--- config.mk ---
export PLATFORM = ihp-sg13g2
export DESIGN_NAME = wave_generator
export DESIGN_NICKNAME = d
export VERILOG_FILES = /design/src/rtl/wave_generator.sv
export SDC_FILE = /design/constraint.sdc
export NUM_CORES = 1
export LEC_CHECK = 0
export BUFFER_PORTS_ARGS = -buffer_cell sg13g2_buf_2
export CAP_MARGIN = 25
export CORE_ASPECT_RATIO = 0.5
export CORE_MARGIN = 20
export CORE_UTILIZATION = 63
export DETAILED_ROUTE_END_ITERATION = 16
export GPL_TIMING_DRIVEN = 1
export HOLD_SLACK_MARGIN = 0.12
export PLACE_DENSITY = 0.79
export SYNTH_ARGS = -nofsm -noshare
export SYNTH_HDL_FRONTEND = slang
export SYNTH_SLANG_ARGS = --single-unit
--- constraint.sdc ---
create_clock -name clk -period 3.1 [get_ports clk]
set_clock_uncertainty 0.15 [all_clocks]
set_input_delay 0.31 -clock clk [delete_from_list [all_inputs] [get_ports clk]]
set_output_delay 0.31 -clock clk [all_outputs]
set_load 0.005 [all_outputs]
--- src/rtl/wave_generator.sv ---
// wave_generator: programmable waveform source producing triangle,
// sawtooth-up, sawtooth-down or square waves between runtime bounds lo..hi.
// State advances only on cycles with ena high. evt pulses for exactly one
// cycle, together with the out value produced by a turnaround, wrap or toggle.
module wave_generator #(
  parameter int N = 8
) (
  input  logic         clk,
  input  logic         rst,
  input  logic         ena,
  input  logic [1:0]   mode,
  input  logic [N-1:0] lo,
  input  logic [N-1:0] hi,
  input  logic [N-1:0] step,
  output logic [N-1:0] out,
  output logic         dir,
  output logic         evt
);

  typedef enum logic [1:0] {
    MODE_TRI     = 2'd0,
    MODE_SAW_UP  = 2'd1,
    MODE_SAW_DN  = 2'd2,
    MODE_SQUARE  = 2'd3
  } mode_e;

  // Architectural state and its next-state values.
  logic [N-1:0] out_q, out_d;
  logic         dir_q, dir_d;
  logic         evt_q, evt_d;
  logic [N-1:0] cnt_q, cnt_d;
  mode_e        mode_q, mode_d;

  // Ramp arithmetic. Sums and differences are formed one bit wider than the
  // sample so that overflow/underflow is visible, then clamped to the bounds.
  logic [N-1:0] step_eff;
  logic [N:0]   up_sum;
  logic [N:0]   dn_diff;
  logic [N-1:0] up_val;
  logic [N-1:0] dn_val;
  logic         bounds_bad;
  logic         out_outside;
  logic         at_hi;
  logic         at_lo;

  // A zero ramp step would freeze the ramp, so it counts as a step of one.
  assign step_eff    = (step == '0) ? {{(N-1){1'b0}}, 1'b1} : step;
  assign up_sum      = {1'b0, out_q} + {1'b0, step_eff};
  assign dn_diff     = {1'b0, out_q} - {1'b0, step_eff};
  assign up_val      = (up_sum > {1'b0, hi}) ? hi : up_sum[N-1:0];
  assign dn_val      = (dn_diff[N] || (dn_diff[N-1:0] < lo)) ? lo : dn_diff[N-1:0];
  assign bounds_bad  = (lo > hi);
  assign out_outside = (out_q < lo) || (out_q > hi);
  assign at_hi       = (out_q >= hi);
  assign at_lo       = (out_q <= lo);

  // Next-state selection: invalid bounds, then mode restart, then clamping of
  // an out-of-range ramp, then the per-mode waveform update.
  always_comb begin
    out_d  = out_q;
    dir_d  = dir_q;
    cnt_d  = cnt_q;
    mode_d = mode_q;
    evt_d  = 1'b0;
    if (ena) begin
      if (bounds_bad) begin
        // Park at lo until the bounds become consistent again.
        out_d = lo;
        dir_d = 1'b0;
        cnt_d = '0;
      end else if (mode != mode_q) begin
        // Any mode change restarts the waveform from lo in the rising phase.
        mode_d = mode_e'(mode);
        out_d  = lo;
        dir_d  = 1'b0;
        cnt_d  = '0;
      end else if ((mode != MODE_SQUARE) && out_outside) begin
        // Bounds were reprogrammed under a ramp: pull it back in silently.
        out_d = (out_q < lo) ? lo : hi;
      end else begin
        unique case (mode_q)
          MODE_TRI: begin
            if (!dir_q) begin
              if (at_hi) begin
                dir_d = 1'b1;
                out_d = dn_val;
                evt_d = 1'b1;
              end else begin
                out_d = up_val;
              end
            end else begin
              if (at_lo) begin
                dir_d = 1'b0;
                out_d = up_val;
                evt_d = 1'b1;
              end else begin
                out_d = dn_val;
              end
            end
          end
          MODE_SAW_UP: begin
            dir_d = 1'b0;
            if (at_hi) begin
              out_d = lo;
              evt_d = 1'b1;
            end else begin
              out_d = up_val;
            end
          end
          MODE_SAW_DN: begin
            dir_d = 1'b1;
            if (at_lo) begin
              out_d = hi;
              evt_d = 1'b1;
            end else begin
              out_d = dn_val;
            end
          end
          MODE_SQUARE: begin
            // cnt counts enabled cycles within the current half-period; the
            // raw step (zero included) is the terminal count.
            if (cnt_q == step) begin
              cnt_d = '0;
              dir_d = ~dir_q;
              out_d = dir_q ? hi : lo;
              evt_d = 1'b1;
            end else begin
              cnt_d = cnt_q + 1'b1;
              out_d = dir_q ? lo : hi;
            end
          end
          default: begin
            out_d = out_q;
          end
        endcase
      end
    end
  end

  // State register; reset overrides everything, including an enabled update.
  always_ff @(posedge clk) begin
    if (rst) begin
      out_q  <= '0;
      dir_q  <= 1'b0;
      evt_q  <= 1'b0;
      cnt_q  <= '0;
      mode_q <= MODE_TRI;
    end else begin
      out_q  <= out_d;
      dir_q  <= dir_d;
      evt_q  <= evt_d;
      cnt_q  <= cnt_d;
      mode_q <= mode_d;
    end
  end

  assign out = out_q;
  assign dir = dir_q;
  assign evt = evt_q;

endmodule

# --- Yosys cells after proc, flatten, opt, wreduce, memory -nomap -nowiden ---
# Index checks and enable logic that the tools add are counted.
totals:
  in_bits: 29
  word_cells: 69
  regBits: 20
  output_inout_bits: 10
classes:
  n_eq_ne: 8
  mux: 33
  n_addsub: 3
  order_cmp: 7
  reduce_logical: 10
  bitwise: 3
ops:
  columns: ["op", "count"]
  rows:
  - ["8-bit 2-to-1 mux", 20]
  - ["8-bit case mux with 4 select lines", 1]
  - ["8-bit > comparator", 2]
  - ["8-bit < comparator", 2]
  - ["1-bit 2-to-1 mux", 10]
  - ["8-bit by 8-bit adder with 9-bit output", 1]
  - ["9-bit by 8-bit > comparator with 1-bit output", 1]
  - ["3-bit AND reduction", 3]
  - ["8-bit by 8-bit subtractor with 9-bit output", 1]
  - ["8-bit by 1-bit adder with 8-bit output (second input constant)", 1]
  - ["8-bit equality test", 1]
  - ["8-bit greater-or-equal comparator", 1]
  - ["8-bit less-or-equal comparator", 1]
  - ["8-bit logical NOT", 1]
  - ["1-bit case mux with 4 select lines", 2]
  - ["5-bit OR reduction", 1]
  - ["2-bit equality test (second input constant)", 2]
  - ["4-bit != test (second input constant)", 1]
  - ["3-bit != test (second input constant)", 1]
  - ["1-bit NOT", 3]
  - ["3-bit nonzero test", 1]
  - ["2-bit by 1-bit equality test with 1-bit output (second input constant)", 1]
  - ["2-bit logical NOT", 1]
  - ["1-bit logical OR", 2]
  - ["other kinds (3)", 3]

# --- Logic depth before layout (Yosys ltp) ---
# Gate-level depths: netlist of the first run.
logic_depth:
  ltp_word: 12
  ltp_mapped: 15
  depth_no_buf: 12

# --- Worst setup path after synthesis of the first run ---
# OpenSTA, ideal clock, no wires.
synth_timing:
  path_type: "input-to-reg"
  startpoint: "in step[6]"
  endpoint: "reg out_q[4], in the netlist out[4]"
  t_required_ps: 2816
  slack_ps: 608
  setup_time_ps: 134
  n_path_buf: 3
  arrival_ps: 2207
  path_stages: 15
  cell_sequence: "buf_8 nor4_2 nand2_2 a221oi_1 buf_4 a21o_2 nand3_1 and2_2 a221oi_1 a21oi_2 or2_1 buf_4 a21o_1 a221oi_1 a221oi_1"
synth_via:
  elab_chain_cells: 12
  word_cells_on_any_way: 20
  cone_classes: "add/sub: 2; order compare: 2; eq/ne: 1; mux: 13; reduce/logical: 2"
synth_rtl:
  columns: ["element", "line", "source"]
  rows:
  - ["from (decl)", "14", "input logic [N-1:0] step,"]
  - ["8-bit logical NOT", "47", "assign step_eff = (step == '0) ? {{(N-1){1'b0}}, 1'b1} : step;"]
  - ["8-bit 2-to-1 mux", "47", null]
  - ["8-bit by 8-bit subtractor with 9-bit output", "49", "assign dn_diff = {1'b0, out_q} - {1'b0, step_eff};"]
  - ["8-bit < comparator", "51", "assign dn_val = (dn_diff[N] || (dn_diff[N-1:0] < lo)) ? lo : dn_diff[N-1:0];"]
  - ["1-bit logical OR", "51", null]
  - ["8-bit 2-to-1 mux", "51", null]
  - ["8-bit 2-to-1 mux (on tied branches)", "84, 92", null]
  - ["8-bit 2-to-1 mux", "83", "if (!dir_q) begin"]
  - ["8-bit case mux with 4 select lines (*)", "81", "unique case (mode_q)"]
  - ["8-bit 2-to-1 mux (*)", "77", "end else if ((mode != MODE_SQUARE) && out_outside) begin"]
  - ["8-bit 2-to-1 mux (*)", "71", "end else if (mode != mode_q) begin"]
  - ["8-bit 2-to-1 mux (*)", "66", "if (bounds_bad) begin"]
  - ["to (signal assigned)", "149", "out_q <= out_d;"]
  - ["to (decl)", "28", "logic [N-1:0] out_q, out_d;"]
# Mark *: on every way between the ends. The rest lies on a longest branch, timed or not.
# A chain may end at the register's enable or synchronous reset.

# --- Worst setup path after layout of the first run ---
layout_timing:
  startpoint: "reg out_q[1], in the netlist out[1]"
  endpoint: "reg out_q[5], in the netlist out[5]"
layout_via:
  elab_chain_cells: 10
  word_cells_on_any_way: 23
  cone_classes: "add/sub: 2; order compare: 6; mux: 12; reduce/logical: 3"
layout_rtl:
  columns: ["element", "line"]
  rows:
  - ["8-bit by 8-bit subtractor with 9-bit output", "49"]
  - ["8-bit < comparator", "51"]
  - ["1-bit logical OR", "51"]
  - ["8-bit 2-to-1 mux", "51"]
  - ["8-bit 2-to-1 mux (on tied branches)", "84, 92"]
  - ["8-bit 2-to-1 mux", "83"]
  - ["8-bit case mux with 4 select lines", "81"]
  - ["8-bit 2-to-1 mux (*)", "77"]
  - ["8-bit 2-to-1 mux (*)", "71"]
  - ["8-bit 2-to-1 mux (*)", "66"]
# Marked as above.

==> qor.txt, run 1 <==
status: complete, no violations
synth top area cells: dfrbpq_1 13%, o21ai_1 8.3%, nand2_1 7.3%
switch share: 39.6%
NumNets Final: 786
Core ar.: 11,000 µm²
Post-Route Utilization: 72.7%
#FFs+latches synth: 20
pins over their slew limit: 0
via count: 5,370
via-per-instance ratio: 7.11
Synth top area share: 13.2%
DRC viols: 0
worst slew pin tran: 0.408 ns
ys flop type: dfrbpq_1
fin crit share: 94.3%
antenna violations before repair: 0
DRT antenna net count: 0
Slew HR: 83.7%
complex-gate fraction of the synthesized area: 29.4%
Comb pwr share: 48.9%
CP Max Fanout: 8
WL Metal3: 10.3 mm
routed wl Metal4: 1.44 mm
Sequential cell area: 980 µm²
commonest non-fill, non-tap cell in the layout: nand2_1
critical path endpoint category: flip-flop
htree depth: 2
post-CTS setup buffers: 0
total power: 1120 µW
fmax: 342 MHz
synth warn: 1
Pleak: 0.209 µW
worst endpoint required time: 2.95 ns
wl on Metal2: 8.67 mm
final wirelength: 20.7 mm
Filler Cell Count: 623
clock-pin slew on the worst setup and hold paths: 0.03 ns
chip width: 194 µm
post-synthesis simple-gate area fraction: 39.8%
share of layout cells above drive strength 1: 7.02%
final-report hold violation count: 0
average size of a mapped cell: 10.8 µm²
1st-iter DRT viols: 489
P_int: 678 µW
CTS Root Cell: buf_8
placement row count: 19
hold crit path type: flip-flop to flip-flop
GR Util All Layers: 12.0%
total CTS buffers: 5
Synth cell types: 36
TNS Setup: 0 ns
Clock Latency Late Sink: 0.14 ns
commonest non-fill, non-tap cells in the layout: 75 x nand2_1, 68 x o21ai_1, 65 x nor2_1
clock group share of total power: 17.7%
number of max-fanout violations in the final report: 0
Initial Util: 67.6%
Pre-Repair DR Iteration Count: 5
xor-xnor portion of the synthesized cell area: 7.81%
grt total ovfl: 0
Seq/Total Area, Yosys: 13.2%
io pins: 39
Syn-to-layout area delta: 7.49%
Arrival @ worst endpoint: 2.77 ns
CTS tree: built
post-cts sizing count: 0
GPL Wtd Cong: 0.566
DR WL/cell: 27.4 µm
num tapcells: 0
netlist area before placement: 7440 µm²
Multi-input gate area: 5800 µm²
Die Y-Extent: 117 µm
hold buffers post-CTS: 0
Power Dens Cells: 141 nW/µm²
Startpoint Class: flip-flop
mux contribution to synthesized area: 0.976%
largest family of logic cells by synthesized area: simple AND/OR/NAND/NOR gates
Synth area leader: dfrbpq_1
pin count of the biggest net entering global routing: 9
Detail Placement HPWL: 17.1 mm
Port Buffers: 38
final setup vio count: 0
diode count: 0
critical path type: flip-flop to flip-flop
first-pass GRT wire length: 32.1 mm
max cap viols: 0
VDD IR-drop max: 2.73 mV
Cells after Synth: 689
Max Root-Sink Buffers: 2
fraction of power consumed by sequential logic: 33.4%
vias in the first global route: 5,042
clock sinks: 20
switching pwr: 445 µW
RSZ-0062 raised after global routing: false
DIE AREA: 22,600 µm²
Tmin final: 2.92 ns
power by group through the flow:
stage               sequential (µW)  clock (µW)  combinational (µW)
global placement                377           0                 514
finish                          375         199                 550
floorplan                       372           0                 392
detailed placement              377           0                 523
CTS                             375         198                 527
global route                    376         209                 590
flip-flops by register name (all words and copies together), names as in the netlist:
| register | cells |
|---|---|
| evt | 1 |
| out | 8 |
| cnt_q | 8 |
| dir | 1 |
| mode_q | 2 |
critical path: stages (launching register included):
cell and delay (ns):
dfrbpq_1 0.27, buf_2 0.17, xor2_1 0.15, buf_1 0.18, nor2_1 0.06, a221oi_1 0.26, nand3_1 0.14, a221oi_1 0.15
or4_1 0.14, a21o_1 0.11, a221oi_1 0.13, a221oi_1 0.28, buf_1 0.20, nand4_1 0.14, and4_1 0.13, o21ai_1 0.11
cell families after synthesis:
kind of cell,count (synthesis)
and+or+nand+nor,333
buffers and inverters,87
muxes,4
DFF,20
xor gates and xnor gates,40
AOI/OAI and AO/OA,204
other,1
worst paths after layout:
path / from / endpoint / slack, ns / depth (start not counted)
worst max-delay path: out[1]$_SDFFE_PP0P_ / out[5]$_SDFFE_PP0P_ / 0.18 / 15
worst min-delay path: mode_q[1]$_SDFFE_PP0P_ / mode_q[1]$_SDFFE_PP0P_ / 0.17 / 2
worst min register to register: mode_q[1]$_SDFFE_PP0P_ / mode_q[1]$_SDFFE_PP0P_ / 0.17 / 2
worst max register to register: out[1]$_SDFFE_PP0P_ / out[5]$_SDFFE_PP0P_ / 0.18 / 15
stage by stage:
step | instances | instance area [µm²] | hold slack, ns | setup WS (ns)
5_1_grt | 755 | 7990 | 0.176 | 0.0159
2_1_floorplan | 708 | 7570 | 0.167 | 0.608
3_3_place_gp | 750 | 7870 | 0.159 | 0.222
6_report | 755 | 7990 | 0.172 | 0.178
3_5_place_dp | 750 | 7870 | 0.162 | 0.201
4_1_cts | 755 | 7990 | 0.172 | 0.227
metal layers:
layer   vias to the layer above  global-route usage [%]  part of all wire (%)
Metal1                     2577                       -                     -
Metal2                     2440                    25.7                    42
Metal3                      322                    22.2                    50
Metal4                       31                   0.254                   7.0
Metal5                        -                  0.0627                   1.3
synthesized netlist by cell type (2+ instances only):
cell and instances:
a21o_1 26, o21ai_1 68, buf_4 4, a21oi_1 59
a221oi_1 37, mux2_1 4, xnor2_1 16, and4_1 5
nor3_2 2, xor2_1 24, or2_1 13, buf_1 43
a22oi_1 11, or4_1 2, a21oi_2 2, dfrbpq_1 20
and2_1 14, nor2_1 65, nor4_1 17, nor2b_1 20
nor3_1 35, inv_1 30, nand2_1 75, buf_8 2
nand4_1 15, nand3b_1 4, nand3_1 25, nand2b_1 24
or3_1 8, buf_2 8, and3_1 6
layout make-up:
class                           count  area share [%]
Multi-Input combinational cell    581            72.5
Timing Repair Buffer               99            9.90
Tie cell                           20            1.82
Inverter                           30            2.04
Clock buffer                        5            1.48
Sequential cell                    20            12.3
Note: power is estimated with default switching activity, not from simulation.
==> run 2, diff against run 1 <==
CORE_ASPECT_RATIO = unset   (was 0.5)
==> qor.txt, run 2 (synthesis gave the netlist of run 1 again) <==
clock sinks: 20 (unchanged)
antenna violations before repair: 0 (unchanged)
Pleak: 0.241 µW (+15%)
CTS tree: built
critical path type: flip-flop to flip-flop
Worst Path Buf+Inv: 3 (unchanged)
Slew HR: 83.4% (-0.38 points)
hold buffers post-CTS: 0 (unchanged)
DRC viols: 0 (unchanged)
diode count: 0 (unchanged)
worst slew pin tran: 0.417 ns (+0.00940 ns)
total power: 1050 µW (-6.7%)
Pre-Repair DR Iteration Count: 5 (unchanged)
Worst path max stage delay: 0.27 ns (about the same)
dpl ws: 0.129 ns (-0.0723 ns)
GR Util All Layers: 12.8% (+0.79 points)
placement row count: 28 (+9)
pin count of the biggest net entering global routing: 9 (unchanged)
crit-path cells: buf_2, nor2b_1, nor3_1, a221oi_1, buf_1, nor3_1, o21ai_1, xnor2_1, a21o_1, a221oi_1, a221oi_1, buf_1, nand4_1, and3_1, a221oi_1
1st-iter DRT viols: 528 (+8.0%)
final-report hold violation count: 0 (unchanged)
fin crit share: 94.0% (-0.32 points)
DR WL/cell: 27.6 µm (+0.87%)
htree depth: 2 (unchanged)
Core ar.: 11,500 µm² (+4.4%)
critical path endpoint category: flip-flop
DIE AREA: 22,100 µm² (-2.3%)
via-per-instance ratio: 7.31 (+2.8%)
vias in the first global route: 5,107 (+1.3%)
grt total ovfl: 0 (unchanged)
Port Buffers: 38 (unchanged)
max cap viols: 0 (unchanged)
slowest CP cell: a221oi_1
Clock Latency Late Sink: 0.20 ns (+0.06 ns)
CP Max Fanout: 8 (unchanged)
fmax: 343 MHz (+0.34%)
Die Y-Extent: 149 µm (+27%)
VDD IR-drop max: 2.21 mV (-19%)
CTS Root Cell: buf_4
first-pass GRT wire length: 32.6 mm (+1.5%)
Power Dens Cells: 132 nW/µm² (-6.3%)
commonest non-fill, non-tap cells in the layout: 75 x nand2_1, 68 x o21ai_1, 65 x nor2_1
Detail Placement HPWL: 16.9 mm (-1.4%)
worst endpoint required time: 3.01 ns (+0.06 ns)
Arrival @ worst endpoint: 2.82 ns (+0.05 ns)
commonest non-fill, non-tap cell in the layout: nand2_1
clock-pin slew on the worst setup and hold paths: 0.05 ns (+0.02 ns)
hold crit path type: input port to flip-flop
status: complete, no violations
num tapcells: 0 (unchanged)
Post-Route Utilization: 69.3% (-3.4 points)
GPL Wtd Cong: 0.539 (-4.9%)
Syn-to-layout area delta: 6.98%
Max Root-Sink Buffers: 2 (unchanged)
chip width: 149 µm (-23%)
CP most frequent cell: a221oi_1
pins over their slew limit: 0 (unchanged)
via count: 5,522 (+2.8%)
total CTS buffers: 5 (unchanged)
Top Family by Delay on Critical Path: compound AO/OA/AOI/OAI gates
Startpoint Class: flip-flop
Initial Util: 64.8% (-2.9 points)
share of layout cells above drive strength 1: 7.28% (+0.26 points)
Final WS setup: 0.187 ns (+0.00980 ns)
final wirelength: 20.8 mm (+0.87%)
Tmin final: 2.91 ns (-0.00980 ns)
io pins: 39 (unchanged)
number of max-fanout violations in the final report: 0 (unchanged)
NumNets Final: 786 (unchanged)
hold_ws: 0.151 ns (-0.0213 ns)
post-route insts no fill: 755 (unchanged)
DRT antenna net count: 0 (unchanged)
final setup vio count: 0 (unchanged)
reg2reg setup slack: 0.19 ns (about the same)
# placed instances: 747 (-0.40%)
-- run 2: cell count changes in the layout (fill, tap and decap cells not counted) --
cell     before  now
buf_2        40   41
a21oi_2       2    3
buf_8         5    0
buf_1        59   58
a21oi_1      59   58
buf_4         0    5
-- run 2: worst register-to-register path, stage by stage, from the launching register on --
cell	delay [ns]
dfrbpq_1	0.25
buf_2	0.15
nor2b_1	0.18
nor3_1	0.10
a221oi_1	0.27
buf_1	0.20
nor3_1	0.10
o21ai_1	0.20
xnor2_1	0.19
a21o_1	0.15
a221oi_1	0.04
a221oi_1	0.18
buf_1	0.22
nand4_1	0.15
and3_1	0.11
a221oi_1	0.14
-- run 2: repair_timing --
item / CTS / global route
setup buffers: 0 / 3
endpoints found under the setup margin: 0 / 7
resized for setup: 0 / 1
-- run 2: layout make-up --
| class | count | area (µm²) |
|---|---|---|
| multi-input cells | 581 | 5800 |
| fillers | 663 | 3530 |
| flip-flops and latches | 20 | 980 |
| repair buffers | 99 | 793 |
| inverters | 30 | 163 |
| tie cells | 20 | 145 |
| clock buffers | 5 | 72.6 |
-- run 2: per-layer routing --
layer	track usage, %	vias to the layer above	wire length [µm]
Metal3	20.3	452	8960
Metal2	30.9	2455	8900
Metal1	-	2579	-
Metal4	1.38	36	2630
Metal5	0	-	353
-- run 2: power by group --
part	total [µW]	switching (µW)	internal, µW
registers	377	13.9	363
logic	540	347	193
clock network	130	70.6	59.7
total	1050	431	616
-- run 2: through the flow --
step                cell area [µm²]  setup TNS (ns)
floorplan                      7570               0
global placement               7850               0
detailed placement             7850               0
CTS                            7920               0
global route                   7950         -0.0128
finish                         7950               0
-- run 2: path summary, 6_finish.rpt --
path | endpoint | start | cells after the start
hold reg to reg | mode_q[1]$_SDFFE_PP0P_ | mode_q[1]$_SDFFE_PP0P_ | 2
setup reg to reg | out[1]$_SDFFE_PP0P_ | out[1]$_SDFFE_PP0P_ | 15
setup / recovery | out[1]$_SDFFE_PP0P_ | out[1]$_SDFFE_PP0P_ | 15
hold / removal | out[1]$_SDFFE_PP0P_ | rst | 2
==> run 3, diff against run 2 <==
--- a/config.mk
+++ b/config.mk
@@ -7,6 +7,6 @@
 export LEC_CHECK = 0
+export ABC_AREA = 1
 export BUFFER_PORTS_ARGS = -buffer_cell sg13g2_buf_2
-export CAP_MARGIN = 25
 export CORE_MARGIN = 20
-export CORE_UTILIZATION = 63
+export CORE_UTILIZATION = 62
 export DETAILED_ROUTE_END_ITERATION = 16
--- a/constraint.sdc
+++ b/constraint.sdc
@@ -4,2 +4,2 @@
 set_output_delay 0.31 -clock clk [all_outputs]
-set_load 0.005 [all_outputs]
+set_load 0.05 [all_outputs]
==> qor.txt, run 3 <==
via-per-instance ratio: 6.39 (-13%)
clock-pin slew on the worst setup and hold paths: 0.04 ns (about the same)
grt total ovfl: 0 (unchanged)
hold crit path type: input port to flip-flop
Die Y-Extent: 135 µm (-9.2%)
Synth top area share: 17.5% (+4.3 points)
Pre-Repair DR Iteration Count: 5 (unchanged)
clock sinks: 20 (unchanged)
average size of a mapped cell: 10.7 µm² (-0.92%)
Initial Util: 65.2% (+0.43 points)
Max Root-Sink Buffers: 2 (unchanged)
Detail Placement HPWL: 10.9 mm (-35%)
DRC viols: 0 (unchanged)
Multi-input gate area: 3800 µm² (-34%)
Arrival @ worst endpoint: 2.37 ns (-0.45 ns)
htree depth: 2 (unchanged)
Sequential cell area: 980 µm² (unchanged)
RSZ-0062 raised after global routing: false
critical path endpoint category: flip-flop
pin count of the biggest net entering global routing: 9 (unchanged)
Syn-to-layout area delta: 4.22%
DR WL/cell: 23.1 µm (-16%)
worst endpoint required time: 3.02 ns (about the same)
fin crit share: 79.0% (-15 points)
fmax: 408 MHz (+19%)
commonest non-fill, non-tap cell in the layout: nand2_1
commonest cells in the netlist: 113 x nand2_1, 55 x nand3_1, 53 x inv_1, 46 x o21ai_1, 43 x nor2_1
number of max-fanout violations in the final report: 0 (unchanged)
routed wl Metal4: 1.32 mm (-50%)
TNS Setup: 0 ns (unchanged)
status: complete, no violations
1st-iter DRT viols: 344 (-35%)
post-cts sizing count: 0 (unchanged)
Clock Latency Late Sink: 0.20 ns (about the same)
max cap viols: 0 (unchanged)
vias in the first global route: 3,393 (-34%)
netlist area before placement: 5590 µm² (-25%)
GR Util All Layers: 10.1% (-2.6 points)
GPL Wtd Cong: 0.503 (-6.6%)
Synth area leader: dfrbpq_1
Tmin final: 2.45 ns (-0.464 ns)
Power Dens Cells: 154 nW/µm² (+17%)
VDD IR-drop max: 2.97 mV (+34%)
Cells after Synth: 523 (-24%)
share of layout cells above drive strength 1: 17.6% (+10 points)
Slew HR: 80.7% (-2.6 points)
critical path type: input port to flip-flop
io pins: 39 (unchanged)
Startpoint Class: input port
CTS tree: built
Filler Cell Count: 501 (-24%)
final-report hold violation count: 0 (unchanged)
#FFs+latches synth: 20 (unchanged)
antenna violations before repair: 0 (unchanged)
hold_ws: 0.150 ns (-0.00123 ns)
final setup vio count: 0 (unchanged)
commonest non-fill, non-tap cells in the layout: 113 x nand2_1, 55 x nand3_1, 53 x inv_1
placement row count: 24 (-14%)
worst slew pin tran: 0.483 ns (+0.0660 ns)
post-CTS setup buffers: 0 (unchanged)
Core ar.: 8580 µm² (-25%)
Port Buffers: 38 (unchanged)
CTS Root Cell: buf_4
total CTS buffers: 5 (unchanged)
NumNets Final: 605 (-23%)
first-pass GRT wire length: 20.9 mm (-36%)
CP Max Fanout: 8 (unchanged)
wl on Metal2: 5.96 mm (-33%)
most numerous cell in the Yosys netlist: nand2_1
Top Metal Used: Metal5
chip width: 135 µm (-9.2%)
Seq/Total Area, Yosys: 17.5% (+4.3 points)
Pleak: 0.189 µW (-22%)
num tapcells: 0 (unchanged)
via count: 3,665 (-34%)
synth top area cells: dfrbpq_1 18%, nand2_1 15%, nand3_1 8.9%
final wirelength: 13.3 mm (-36%)
pins over their slew limit: 0 (unchanged)
placed cell areas: 5740 µm² (-27%)
DIE AREA: 18,200 µm² (-18%)
WL Metal3: 5.83 mm (-35%)
design area: 5830 µm² (-27%)
ys flop type: dfrbpq_1
Synth cell types: 31 (-14%)
diode count: 0 (unchanged)
synth warn: 1 (unchanged)
DRT antenna net count: 0 (unchanged)
## run 3: cell count changes in the layout (fill, tap and decap cells not counted), sizes merged, moves of 18 or more
cell    previous run  this run
nand2             76       144
buf              104        55
inv               30        65
nand3             25        55
nor3              37        10
a21o              27         1
a221oi            37        11
o21ai             68        46
a21oi             61        43
nor2              65        47
## run 3: kinds of logic (layout without fill, tap and decap cells)
group / after synthesis / count (layout) / synth area share, %
simple gates: 283 / 283 / 42.6
compound gates: 109 / 109 / 20.0
buf+inv: 89 / 121 / 14.3
xor+xnor: 21 / 21 / 5.45
flops: 20 / 20 / 17.5
other cells: 1 / 20 / 0.130
## run 3: report_power, final
group	internal, µW	switching [µW]
clock network	59.5	65.7
registers	366	16.3
logic	128	261
## run 3: critical path: stages
cell	delay (ns)
buf_2	0.11
nor3_1	0.21
nand2_2	0.10
nand2_2	0.05
nand2_2	0.06
nand2_2	0.04
nand2_1	0.07
nand2_2	0.06
nand2_2	0.05
nand2_2	0.05
nand2_2	0.05
nand2b_2	0.06
nand3_1	0.10
nand3_1	0.10
nand2_2	0.08
xnor2_1	0.10
nor2_1	0.06
nor2_2	0.16
nand2_2	0.16
nand2_1	0.06
nand3_1	0.10
nand3_1	0.08
nand2_2	0.06
a21oi_2	0.06
## run 3: path summary, 6_finish.rpt
check | slack, ns | end | from | cells past startpoint
worst max-delay path | 0.65 | out[0]$_SDFFE_PP0P_ | step[4] | 24
worst min register to register | 0.19 | cnt_q[4]$_SDFFE_PP0P_ | cnt_q[4]$_SDFFE_PP0P_ | 2
worst min-delay path | 0.15 | mode_q[1]$_SDFFE_PP0P_ | mode[1] | 3
worst max register to register | 0.73 | out[0]$_SDFFE_PP0P_ | out[1]$_SDFFE_PP0P_ | 19
## run 3: layout make-up
class | count | share of cell area (%)
tie cells | 20 | 2.49
flip-flops and latches | 20 | 16.8
repair buffers | 51 | 7.69
multi-input cells | 413 | 65.3
clock buffers | 5 | 1.25
inverters | 65 | 6.51
## run 3: repair_timing
action                                  CTS  global route
hold buffers                              1             0
hold endpoints to repair                  2             0
endpoints found under the setup margin    0             0
## run 3: routing by layer
metal / vias to the layer above / global-route usage [%]
Metal3: 230 / 16.2
Metal5: - / 0
Metal4: 22 / 0.580
Metal1: 1810 / -
Metal2: 1603 / 24.9
## run 3: through the flow
stage               utilization, %  worst slack [ns]  power (µW)  instances
floorplan                        -             0.948         694        542
global placement              66.9             0.562         760        568
detailed placement            66.9             0.485         767        568
CTS                           67.9             0.690         896        574
global route                  67.9             0.474         951        574
finish                        67.9             0.652         897        574
